File: config.mk
export PLATFORM = asap7
export DESIGN_NAME = param_register_file
export DESIGN_NICKNAME = d
export VERILOG_FILES = /design/src/rtl/param_register_file.sv
export SDC_FILE = /design/constraint.sdc
export NUM_CORES = 1
export LEC_CHECK = 0
export BUFFER_PORTS_ARGS = -buffer_cell BUFx2_ASAP7_75t_R
export CORE_MARGIN = 1.2
export CORE_UTILIZATION = 60
export CORNER = TC
export DETAILED_ROUTE_END_ITERATION = 16
export PLACE_DENSITY = 0.8
export SYNTH_ARGS = -nofsm -noshare
export SYNTH_HDL_FRONTEND = slang
export SYNTH_SLANG_ARGS = --single-unit
File: constraint.sdc
# times in ps, capacitances in fF
create_clock -name clock -period 930 [get_ports clock]
set_input_delay 232.5 -clock clock [delete_from_list [all_inputs] [get_ports clock]]
set_output_delay 232.5 -clock clock [all_outputs]
set_load 1 [all_outputs]
File: src/rtl/param_register_file.sv
// Dual-write, dual-read register file with a DEPTH-cycle clear sweep (also entered on reset).
// Optional macro REGFILE_BYPASS_EN forwards same-cycle write data to the read ports.
module param_register_file #(
    parameter int DATA_W   = 16,
    parameter int ADDR_W   = 3,
    parameter int ZERO_REG = 0
) (
    input  logic              clock,
    input  logic              reset,
    input  logic [ADDR_W-1:0] ra,
    input  logic [ADDR_W-1:0] rb,
    input  logic [ADDR_W-1:0] rw1,
    input  logic [ADDR_W-1:0] rw2,
    input  logic              we1,
    input  logic              we2,
    input  logic [DATA_W-1:0] busw1,
    input  logic [DATA_W-1:0] busw2,
    input  logic              clear,
    output logic [DATA_W-1:0] busa,
    output logic [DATA_W-1:0] busb,
    output logic              busy,
    output logic              collision
);

    localparam int                DEPTH     = 2**ADDR_W;
    localparam logic [ADDR_W:0]   LAST_IDX  = (ADDR_W+1)'(DEPTH-1);
    localparam logic [ADDR_W:0]   CNT_ONE   = (ADDR_W+1)'(1);
    localparam logic [ADDR_W-1:0] ZERO_ADDR = '0;

    typedef enum logic [0:0] {
        IDLE  = 1'b0,
        SWEEP = 1'b1
    } state_t;

    state_t              r_state;
    state_t              w_state_nx;
    logic [ADDR_W:0]     r_cnt;
    logic [ADDR_W:0]     w_cnt_nx;
    logic                r_busy;
    logic                r_collision;
    logic [DATA_W-1:0]   r_mem [DEPTH];

    logic                w_wr1_ok;
    logic                w_wr2_ok;
    logic                w_coll_nx;
    logic [DATA_W-1:0]   w_busa;
    logic [DATA_W-1:0]   w_busb;

    // Qualify writes: only in IDLE, and never into a hard-wired zero register.
    always_comb begin
        w_wr1_ok  = (r_state == IDLE) && we1 && !((ZERO_REG != 0) && (rw1 == ZERO_ADDR));
        w_wr2_ok  = (r_state == IDLE) && we2 && !((ZERO_REG != 0) && (rw2 == ZERO_ADDR));
        // Collision is about the two ports aiming at one address, even if that address is 0.
        w_coll_nx = (r_state == IDLE) && we1 && we2 && (rw1 == rw2);
    end

    // Next-state and sweep-counter logic.
    always_comb begin
        w_state_nx = r_state;
        w_cnt_nx   = r_cnt;
        case (r_state)
            IDLE: begin
                if (clear) begin
                    w_state_nx = SWEEP;
                    w_cnt_nx   = '0;
                end else begin
                    w_state_nx = IDLE;
                    w_cnt_nx   = r_cnt;
                end
            end
            SWEEP: begin
                // Counter is one bit wider than the address, and the last index exits, so it never wraps.
                if (r_cnt == LAST_IDX) begin
                    w_state_nx = IDLE;
                    w_cnt_nx   = '0;
                end else begin
                    w_state_nx = SWEEP;
                    w_cnt_nx   = r_cnt + CNT_ONE;
                end
            end
            default: begin
                w_state_nx = IDLE;
                w_cnt_nx   = '0;
            end
        endcase
    end

    // State, counter and status registers; reset forces a fresh sweep from index 0.
    always_ff @(posedge clock) begin
        if (reset) begin
            r_state     <= SWEEP;
            r_cnt       <= '0;
            r_busy      <= 1'b1;
            r_collision <= 1'b0;
        end else begin
            r_state     <= w_state_nx;
            r_cnt       <= w_cnt_nx;
            r_busy      <= (w_state_nx == SWEEP);
            r_collision <= w_coll_nx;
        end
    end

    // Storage array: sweep zeroes one entry per cycle; in IDLE port 1 is written last so it wins.
    always_ff @(posedge clock) begin
        if (!reset) begin
            if (r_state == SWEEP) begin
                r_mem[r_cnt[ADDR_W-1:0]] <= '0;
            end else begin
                if (w_wr2_ok) begin
                    r_mem[rw2] <= busw2;
                end
                if (w_wr1_ok) begin
                    r_mem[rw1] <= busw1;
                end
            end
        end
    end

    // Read port A.
    always_comb begin
        w_busa = '0;
        if (r_state == SWEEP) begin
            w_busa = '0;
        end else if ((ZERO_REG != 0) && (ra == ZERO_ADDR)) begin
            w_busa = '0;
`ifdef REGFILE_BYPASS_EN
        end else if (w_wr1_ok && (rw1 == ra)) begin
            w_busa = busw1;
        end else if (w_wr2_ok && (rw2 == ra)) begin
            w_busa = busw2;
`endif
        end else begin
            w_busa = r_mem[ra];
        end
    end

    // Read port B.
    always_comb begin
        w_busb = '0;
        if (r_state == SWEEP) begin
            w_busb = '0;
        end else if ((ZERO_REG != 0) && (rb == ZERO_ADDR)) begin
            w_busb = '0;
`ifdef REGFILE_BYPASS_EN
        end else if (w_wr1_ok && (rw1 == rb)) begin
            w_busb = busw1;
        end else if (w_wr2_ok && (rw2 == rb)) begin
            w_busb = busw2;
`endif
        end else begin
            w_busb = r_mem[rb];
        end
    end

    assign busa      = w_busa;
    assign busb      = w_busb;
    assign busy      = r_busy;
    assign collision = r_collision;

endmodule

# After elaboration in Yosys (flattened, before gate mapping)
# Memory sizes are Yosys's and may differ from the RTL's.
# Index checks and enable logic that the tools add are counted.
# W data, S select, Z words.
# totals
regBits,6
ramBits,128
input_bits,49
elab_cells,36
mem_count,1
# classes
addsub,1
eq_ne,3
mux,22
bitwise,1
reduce_logical,5
# mem_list
memory,words,word_bits,rd,rd_clocked_by_memory_dff,write_ports,line,rtl
r_mem,8,16,2,0,2,41,logic [DATA_W-1:0] r_mem [DEPTH];
# ops
operator,n
$mux W16,3
$reduce_or A16 Y1,1
$mux W1,14
$mux W4,2
$pmux W4 S2,1
$add A4 B1 Y4 const B,1
$eq A4 B3 Y1 const B,1
$logic_and A1 B1 Y1,4
$eq A3 B3 Y1,1
$mux W3,1
$ne A2 B2 Y1 const B,1
$pmux W1 S2,1
$not A1 Y1,1

# Longest topological paths before layout
# Gate-level depths: netlist (run 1).
# logic_depth
ltp_word,8
depth_mapped,8

# Least setup slack after synthesis (run 1)
# No wires, ideal clock.
# synth_timing
kind,input to output
start,input port ra[0]
end,output port busa[10]
arrival_ps,410.6
required_ps,697.5
setup_slack_ps,286.9
path_stages,6
n_path_buf,2
path_cell_list,BUFx2 -> BUFx2 -> NAND2x1 -> OA211x2 -> OR3x1 -> OA211x2
# synth_between
elab_chain_cells,2
# synth_lines
item,line,rtl
"start, declared",10,"input logic [ADDR_W-1:0] ra,"
$mem_v2 Z8 W16,n/a,
$mux W16,122,if (r_state == SWEEP) begin
"end, declared",19,"output logic [DATA_W-1:0] busa,"
# No other way between the ends.

# Worst setup path in the final report (run 1)
# layout_timing
start,input port rb[1]
end,output port busb[12]
# layout_between
elab_chain_cells,2
# layout_lines
item,line,rtl
"start, declared",11,"input logic [ADDR_W-1:0] rb,"
$mem_v2 Z8 W16,n/a,
$mux W16,140,if (r_state == SWEEP) begin
"end, declared",20,"output logic [DATA_W-1:0] busb,"
# No other way between the ends.

==> results of run 1 <==
## registers in the layout, summed over array words and instances, names as in the netlist
signal,count
busy,1
collision,1
r_cnt,4
r_mem,128
## cell usage in the layout (no fill, tap or decap)
cell type    n
AND2x2      20
AND3x1      69
AND4x1       4
AND5x1       4
AO21x1     161
AO32x1       1
AOI21x1      1
AOI221x1     1
BUFx10      18
BUFx2       84
BUFx24       2
BUFx3        9
BUFx4        1
BUFx4f       2
BUFx6f       3
DFFHQNx1   134
INVx1       84
INVx2        2
INVx3        5
INVx5        2
INVx6        1
NAND2x1    213
NAND3x1      1
NOR2x1      40
NOR2x2       4
OA211x2    133
OA21x2     151
OAI21x1     49
OR2x2        2
OR3x1      104
OR4x1        4
OR5x1        3
XNOR2x2      4
## report_power, final
group	leakage (µW)	internal [µW]	switching (µW)
sequential	0.0302	254	43.2
clock	0.00797	111	74.1
combinational	0.110	114	90.1
total	0.148	480	207
## metal layers
layer | vias to the layer above | wire length, µm
M4 | 91 | 458
M3 | 933 | 1990
M6 | 0 | 1
M1 | 4565 | -
M2 | 6611 | 1230
M5 | 4 | 84
M7 | - | 0
## area by class of cell
| class | count | area, µm² |
|---|---|---|
| clock buffer | 24 | 4.83 |
| inverter | 86 | 3.79 |
| tap | 114 | 3.32 |
| clock inverter | 8 | 0.685 |
| timing repair buffer | 95 | 7.41 |
| sequential | 134 | 39.1 |
| fill | 1303 | 87.7 |
| multi-input combinational | 969 | 93.4 |
## worst max-delay path, stage by stage
cell and delay, ps:
BUFx2 80, INVx1 92, OA211x2 70, OR3x1 29, OA211x2 38, BUFx2 23
## cells by family (layout without fill, tap and decap cells)
logic type | Yosys count | in the layout | share of synthesized area
xor+xnor | 4 | 4 | 0.00436
compound gates | 497 | 497 | 0.348
flops | 134 | 134 | 0.265
buf+inv | 223 | 213 | 0.100
simple gates | 468 | 468 | 0.282
## stage by stage
stage	hold slack, ps	power (µW)
CTS	54.4	685
finish	54.6	687
global placement	54.3	501
floorplan	52.5	481
global route	55.5	704
detailed placement	53.9	504
## worst min-delay path by stage
stage | slack (ps) | start | end
finish | 55 | r_cnt[3] | r_cnt[3]
global route | 56 | r_cnt[3] | r_cnt[3]
CTS | 54 | r_cnt[3] | r_cnt[3]
detailed placement | 54 | r_cnt[3] | r_cnt[3]
global placement | 54 | r_cnt[3] | r_cnt[3]
floorplan | 52 | r_cnt[3] | r_cnt[3]
==> results.md, run 1 <==
* Synth area leader: DFFHQNx1
* Max Cap Viol at 0
* Clk Latency, worst-skew pair at 85 ps
* Crit path DAT at 575 ps
* GR Util M3 at 0.302
* Worst Tran Pin Value at 228 ps
* Pin count of the biggest net entering global routing at 81
* Crit Path Max Fanout at 44
* Yosys cell types at 27
* Worst hold path class: flip-flop to flip-flop
* Post-CTS sizing at 0
* GRT overflow at 0
* Slew Limit Fails at 0
* Die Area at 326 µm²
* Setup CP Type: input pin to output pin
* Placed instance area at 147 µm²
* Post-Syn Area at 147 µm²
* Maximum VDD drop at 2020 µV
* Min Tclk post-route at 807 ps
* Nets at 1,352
* Ant. Diodes at 0
* M4 usage at 0.0351
* Startpoint Class: input pin
* Post-synth top area share at 0.265
* Initial Util at 0.613
* Final instance area at 152 µm²
* Vias post-DR at 12.2k
* Layout Cells excl Fill at 1,430
* Avg WL per Cell at 2.63 µm
* Slew HR at 0.287
* First-pass GRT wire length at 5.60 mm
* Ys Warns at 1
* Flop2flop setup slack at 476 ps
* Sequential cell area fraction in the yosys report at 0.265
* Final hold vios at 0
* Area grow syn2layout at 3.59%
* Fin util at 0.635
* Share of synthesized flip-flops with an asynchronous set or reset at 0
* Worst-case reg-to-reg path depth at 7
* Worst r2r src: busy
* Final worst path period share at 0.868
* Critical Path Sink Type: output pin
* Reg clk slew, reported paths at 17 ps
* Share of cells above drive strength 1 at 0.337
* Initial drt markers at 306
* Post-CTS Hold Fix Bufs at 0
* Gr usage total at 0.136
* FMAX at 1240 MHz
* Post-route ant nets at 0
* Synth cell count leaders: NAND2x1 (213), AO21x1 (161), OA21x2 (151), DFFHQNx1 (134), OA211x2 (133)
* RSZ-0062 raised after global routing: false
* Sum Neg Setup Slack at 0 ps
* 1st-pass router iterations at 4
* Pwr dens at 4510 nW/µm²
* Reg2reg end: r_mem[0][3]
* Core area at 240 µm²
* Placer Congestion at 0.591
* Dpl hpwl at 2.66 mm
* # DRC at 0
* CP endpoint: busb[12]
* Final WL at 3.77 mm
* IO buf count at 82
* P_leak at 0.148 µW
* M2 GRT Util at 0.291
* Max H-tree Level at 4
* Vias in the first global route at 10.4k
* # IOs at 83
* Most used DFF post-synth: DFFHQNx1
* DP Worst Slack at 133 ps
* Syn_area_per_cell at 0.111 µm²
* Cells after synthesis at 1,326
* Site row count at 57
* Crit path from: rb[1]
* CTS Buf Count at 17
* Hold Crit Depth at 1
* CTS tree: built
* CTS Buffer Depth at 2
* Final worst setup slack at 123 ps
* Root buffer cell: BUFx4
* WP data required at 698 ps
* Status: finished, final reports clean
* Via density at 8.53
* Setup-failing EPs final at 0
* Top post-synthesis cells by area: DFFHQNx1 (27%), NAND2x1 (13%), OA211x2 (11%), OA21x2 (10%), AO21x1 (9.6%)
* Clock sink total at 134
* Placed cell count at 1,398
* Net Count, Synth at 1,375
* Die H at 18.1 µm
* Most common cell in the synthesized netlist: NAND2x1
* Postcts setup bufs at 0
* Die W at 18.1 µm
* Clk_skew at 5.90 ps
* Busiest grt layer: M3
* Register bit total from synthesis at 134
Note: power is estimated with default switching activity, not from simulation.
==> run 2, diff against run 1 <==
--- a/config.mk
+++ b/config.mk
@@ -6,11 +6,12 @@
 export NUM_CORES = 1
 export LEC_CHECK = 0
 export BUFFER_PORTS_ARGS = -buffer_cell BUFx2_ASAP7_75t_R
+export CAP_MARGIN = 20
 export CORE_MARGIN = 1.2
 export CORE_UTILIZATION = 60
 export CORNER = TC
 export DETAILED_ROUTE_END_ITERATION = 16
-export PLACE_DENSITY = 0.8
+export PLACE_DENSITY = 0.91
 export SYNTH_ARGS = -nofsm -noshare
 export SYNTH_HDL_FRONTEND = slang
 export SYNTH_SLANG_ARGS = --single-unit
==> results.md, run 2 (synthesis results as in run 1) <==
* Clock sink total at 134
* Reg clk slew, reported paths at 16 ps
* Via density at 8.96
* Final worst path period share at 0.896
* Final worst setup slack at 96.7 ps
* Crit path DAT at 601 ps
* Placed cell count at 1,403
* Slew Limit Fails at 0
* First-pass GRT wire length at 6.04 mm
* Maximum VDD drop at 2210 µV
* Startpoint Class: input pin
* Worst hold path class: flip-flop to flip-flop
* Final WL at 4.07 mm
* Layout Cells excl Fill at 1,435
* Min Tclk post-route at 833 ps
* Die W at 18.1 µm
* Postcts setup bufs at 0
* M2 GRT Util at 0.341
* Clock share of power at 0.290
* P_leak at 0.150 µW
* GR Util M3 at 0.293
* 1st-pass router iterations at 4
* Pwr dens at 4630 nW/µm²
* Gr usage total at 0.147
* Vias post-DR at 12.9k
* Most flops, register: r_mem
* Fillers at 1,195
* WP data required at 698 ps
* Internal at 499 µW
* Initial Util at 0.613
* Fin util at 0.639
* Post-CTS Hold Fix Bufs at 0
* Critical Path Sink Type: output pin
* Setup CP Type: input pin to output pin
* Crit Path Max Fanout at 48
* Final hold vios at 0
* CTS Buf Count at 17
* Worst Tran Pin Value at 248 ps
* M4 usage at 0.0507
* Clk Latency, worst-skew pair at 87 ps
* Initial drt markers at 388
* Status: finished, final reports clean
* Clk_skew at 7.45 ps
* Commonest non-fill, non-tap cell in the layout: NAND2x1
* Largest registers: r_mem: 128 flops, r_cnt: 4 flops
* Vias in the first global route at 11.1k
* Slew HR at 0.223
* Max H-tree Level at 4
* Most frequent cells in the layout: NAND2x1 (213), AO21x1 (161), OA21x2 (151)
* # IOs at 83
* Post-CTS sizing at 0
* Pin count of the biggest net entering global routing at 50
* Post-route ant nets at 0
* Die Area at 326 µm²
* FMAX at 1200 MHz
* GRT overflow at 0
* Avg WL per Cell at 2.84 µm
* Root buffer cell: BUFx4
* Dpl hpwl at 2.67 mm
* Setup-failing EPs final at 0
* Ant. Diodes at 0
* RSZ-0062 raised after global routing: false
* Area grow syn2layout at 4.29%
* CTS tree: built
* Core area at 240 µm²
* Flop pwr share at 0.419
* Switch share at 0.298
* Busiest grt layer: M2
* Die H at 18.1 µm
* Placer Congestion at 0.605
* Nets at 1,357
* Switching power at 211 µW
* Comb power frac at 0.291
* Max Cap Viol at 0
* Site row count at 57
* Sum Neg Setup Slack at 0 ps
* IO buf count at 82
* DP Worst Slack at 116 ps
* Share of cells above drive strength 1 at 0.339
* # DRC at 0
* CTS Buffer Depth at 2
* Max reg flops at 128
## run 2: worst paths after layout
| check | startpoint | to | slack [ps] | depth (start not counted) |
|---|---|---|---|---|
| max reg2reg | busy | r_mem[2][14] | 456 | 5 |
| min reg2reg | r_cnt[3] | r_cnt[3] | 55 | 1 |
| max | ra[1] | busa[15] | 97 | 6 |
| min | r_cnt[3] | r_cnt[3] | 55 | 1 |
## run 2: layer usage
layer | share of wire | wire length (µm)
M4 | 0.19 | 785
M3 | 0.47 | 1930
M2 | 0.30 | 1230
M5 | 0.027 | 110
M6 | 0.0022 | 9
M7 | 0.00074 | 3
## run 2: power by group through the flow
| stage | combinational, µW | sequential [µW] | clock (µW) |
|---|---|---|---|
| finish | 207 | 298 | 206 |
| global route | 214 | 301 | 210 |
| CTS | 204 | 298 | 204 |
| global placement | 199 | 302 | 0 |
| detailed placement | 202 | 303 | 0 |
| floorplan | 184 | 298 | 0 |
## run 2: worst max-delay path, stage by stage
cell	delay (ps)
BUFx2	92
INVx1	102
OA211x2	71
OR3x1	29
OA211x2	37
BUFx2	23
## run 2: cell type report
cell class	count	area [µm²]	share of cell area
Multi-Input combinational cell	969	93.4	0.608
Sequential cell	134	39.1	0.255
Timing Repair Buffer	100	7.79	0.0507
Clock buffer	25	5.63	0.0367
Inverter	86	3.79	0.0247
Tap cell	114	3.32	0.0217
Clock inverter	7	0.539	0.00351
## run 2: per-stage QoR
step           instance area, µm²  hold WS [ps]  power [µW]
2_1_floorplan                 147          52.5         481
3_3_place_gp                  147          54.1         501
3_5_place_dp                  147          55.3         505
4_1_cts                       154          55.5         706
5_1_grt                       154          56.5         725
6_report                      154          54.6         711
==> run 3, diff against run 2 <==
--- a/config.mk
+++ b/config.mk
@@ -8,10 +8,11 @@
 export BUFFER_PORTS_ARGS = -buffer_cell BUFx2_ASAP7_75t_R
 export CAP_MARGIN = 20
 export CORE_MARGIN = 1.2
-export CORE_UTILIZATION = 60
+export CORE_UTILIZATION = 45
 export CORNER = TC
+export CTS_CLUSTER_SIZE = 24
 export DETAILED_ROUTE_END_ITERATION = 16
-export PLACE_DENSITY = 0.91
+export PLACE_DENSITY = 0.74
 export SYNTH_ARGS = -nofsm -noshare
 export SYNTH_HDL_FRONTEND = slang
 export SYNTH_SLANG_ARGS = --single-unit
==> results.md, run 3 (synthesis results as in run 1) <==
* Die Area at 420 µm²
* Site row count at 66
* Final WL at 3.97 mm
* Initial Util at 0.458
* Min Tclk post-route at 808 ps
* Root buffer cell: BUFx4
* Share of cells above drive strength 1 at 0.337
* Initial drt markers at 421
* Reg clk slew, reported paths at 18 ps
* Core area at 321 µm²
* Max reg flops at 128
* FMAX at 1240 MHz
* Final hold vios at 0
* Flop pwr share at 0.415
* IO buf count at 82
* Worst Tran Pin Value at 274 ps
* Startpoint Class: input pin
* First-pass GRT wire length at 5.96 mm
* Switch share at 0.302
* Critical path's largest stage delay at 91 ps
* Commonest non-fill, non-tap cell in the layout: NAND2x1
* Clock share of power at 0.297
* CTS Buf Count at 17
* Final worst setup slack at 122 ps
* Setup CP Type: input pin to output pin
* Slew Limit Fails at 0
* Maximum VDD drop at 1490 µV
* Clk Latency, worst-skew pair at 87 ps
* P_leak at 0.150 µW
* Max H-tree Level at 4
* Slew HR at 0.145
* Hold Crit Depth at 1
* Area grow syn2layout at 4.69%
* Internal at 500 µW
* # IOs at 83
* Placer Congestion at 0.589
* Die H at 20.5 µm
* Die W at 20.5 µm
* Status: finished, final reports clean
* Post-CTS sizing at 0
* Largest registers: r_mem: 128 flops, r_cnt: 4 flops
* Switching power at 216 µW
* Gr usage total at 0.113
* WP data required at 698 ps
* Ant. Diodes at 0
* Worst hold path class: flip-flop to flip-flop
* Pwr dens at 4650 nW/µm²
* GRT overflow at 0
* Setup-failing EPs final at 0
* Worst-case reg-to-reg path depth at 8
* Dpl hpwl at 2.82 mm
* Pin count of the biggest net entering global routing at 81
* # DRC at 0
* Avg WL per Cell at 2.74 µm
* Via density at 8.58
* Comb power frac at 0.287
* Vias post-DR at 12.4k
* Clock sink total at 134
* Most frequent cells in the layout: NAND2x1 (213), AO21x1 (161), OA21x2 (151)
* Max Cap Viol at 0
* CTS tree: built
* Slowest-stage cell, CP: INVx1
* Clk_skew at 6.36 ps
* Most flops, register: r_mem
* Crit Path Max Fanout at 37
* Worst Hold Slack at 54.7 ps
* Critical-path cell list: BUFx2 > INVx1 > OA211x2 > OR3x1 > OA211x2 > BUFx2
* Nets at 1,353
* Critical Path Sink Type: output pin
* Postcts setup bufs at 0
* CTS Buffer Depth at 2
* RSZ-0062 raised after global routing: false
* 1st-pass router iterations at 4
* DP Worst Slack at 138 ps
* Sum Neg Setup Slack at 0 ps
* Fillers at 1,614
* Vias in the first global route at 10.7k
* Crit path DAT at 575 ps
* Post-CTS Hold Fix Bufs at 0
* Final worst path period share at 0.868
* Post-route ant nets at 0
-- run 3: changes by cell type in the layout (fill, tap and decap cells not counted) --
| cell | delta |
|---|---|
| BUFx6f | -1 |
| BUFx2 | -1 |
| BUFx10 | +2 |
| INVx3 | -4 |
| INVx5 | +2 |
| BUFx3 | -4 |
| INVx6 | +2 |
| CKINVDCx5p33 | +1 |
| BUFx4f | -2 |
-- run 3: metrics by stage --
step	utilization	power (µW)	std cells	instance area, µm²
finish	0.479	717	1448	154
global route	0.479	732	1448	154
CTS	0.479	713	1448	154
detailed placement	0.459	505	1417	148
global placement	0.459	504	1417	148
floorplan	-	481	1326	147
-- run 3: worst max-delay path, delay by kind of cell --
kind / cells / cell delay (ps)
AO/OA/AOI/OAI: 2 / 106
buffers and inverters: 3 / 186
AND/OR/NAND/NOR: 1 / 29
-- run 3: power by group through the flow --
stage	logic, µW	clock network, µW	registers [µW]
6_report	206	213	298
5_1_grt	214	217	301
4_1_cts	204	212	298
3_5_place_dp	202	0	303
3_3_place_gp	201	0	303
2_1_floorplan	184	0	298
-- run 3: worst paths after layout --
path,start,end,slack (ps)
max,rb[1],busb[5],122
max reg2reg,busy,r_mem[4][9],460
min reg2reg,r_cnt[3],r_cnt[3],55
min,r_cnt[3],r_cnt[3],55
-- run 3: layout make-up --
cell class	instances	area, µm²	share of cell area
sequential	134	39.1	0.254
timing repair buffer	96	7.49	0.0486
clock buffer	23	5.53	0.0359
tap	132	3.85	0.0250
inverter	86	3.79	0.0246
multi-input combinational	969	93.4	0.606
clock inverter	8	1.01	0.00653
-- run 3: metal layers --
metal / track usage / vias up / routed length [µm]
M1: - / 4566 / -
M2: 0.251 / 6703 / 1320
M3: 0.238 / 1082 / 2000
M4: 0.0412 / 73 / 585
M5: 0.0167 / 0 / 65
M6: 0 / 0 / 0
M7: 0 / - / 0
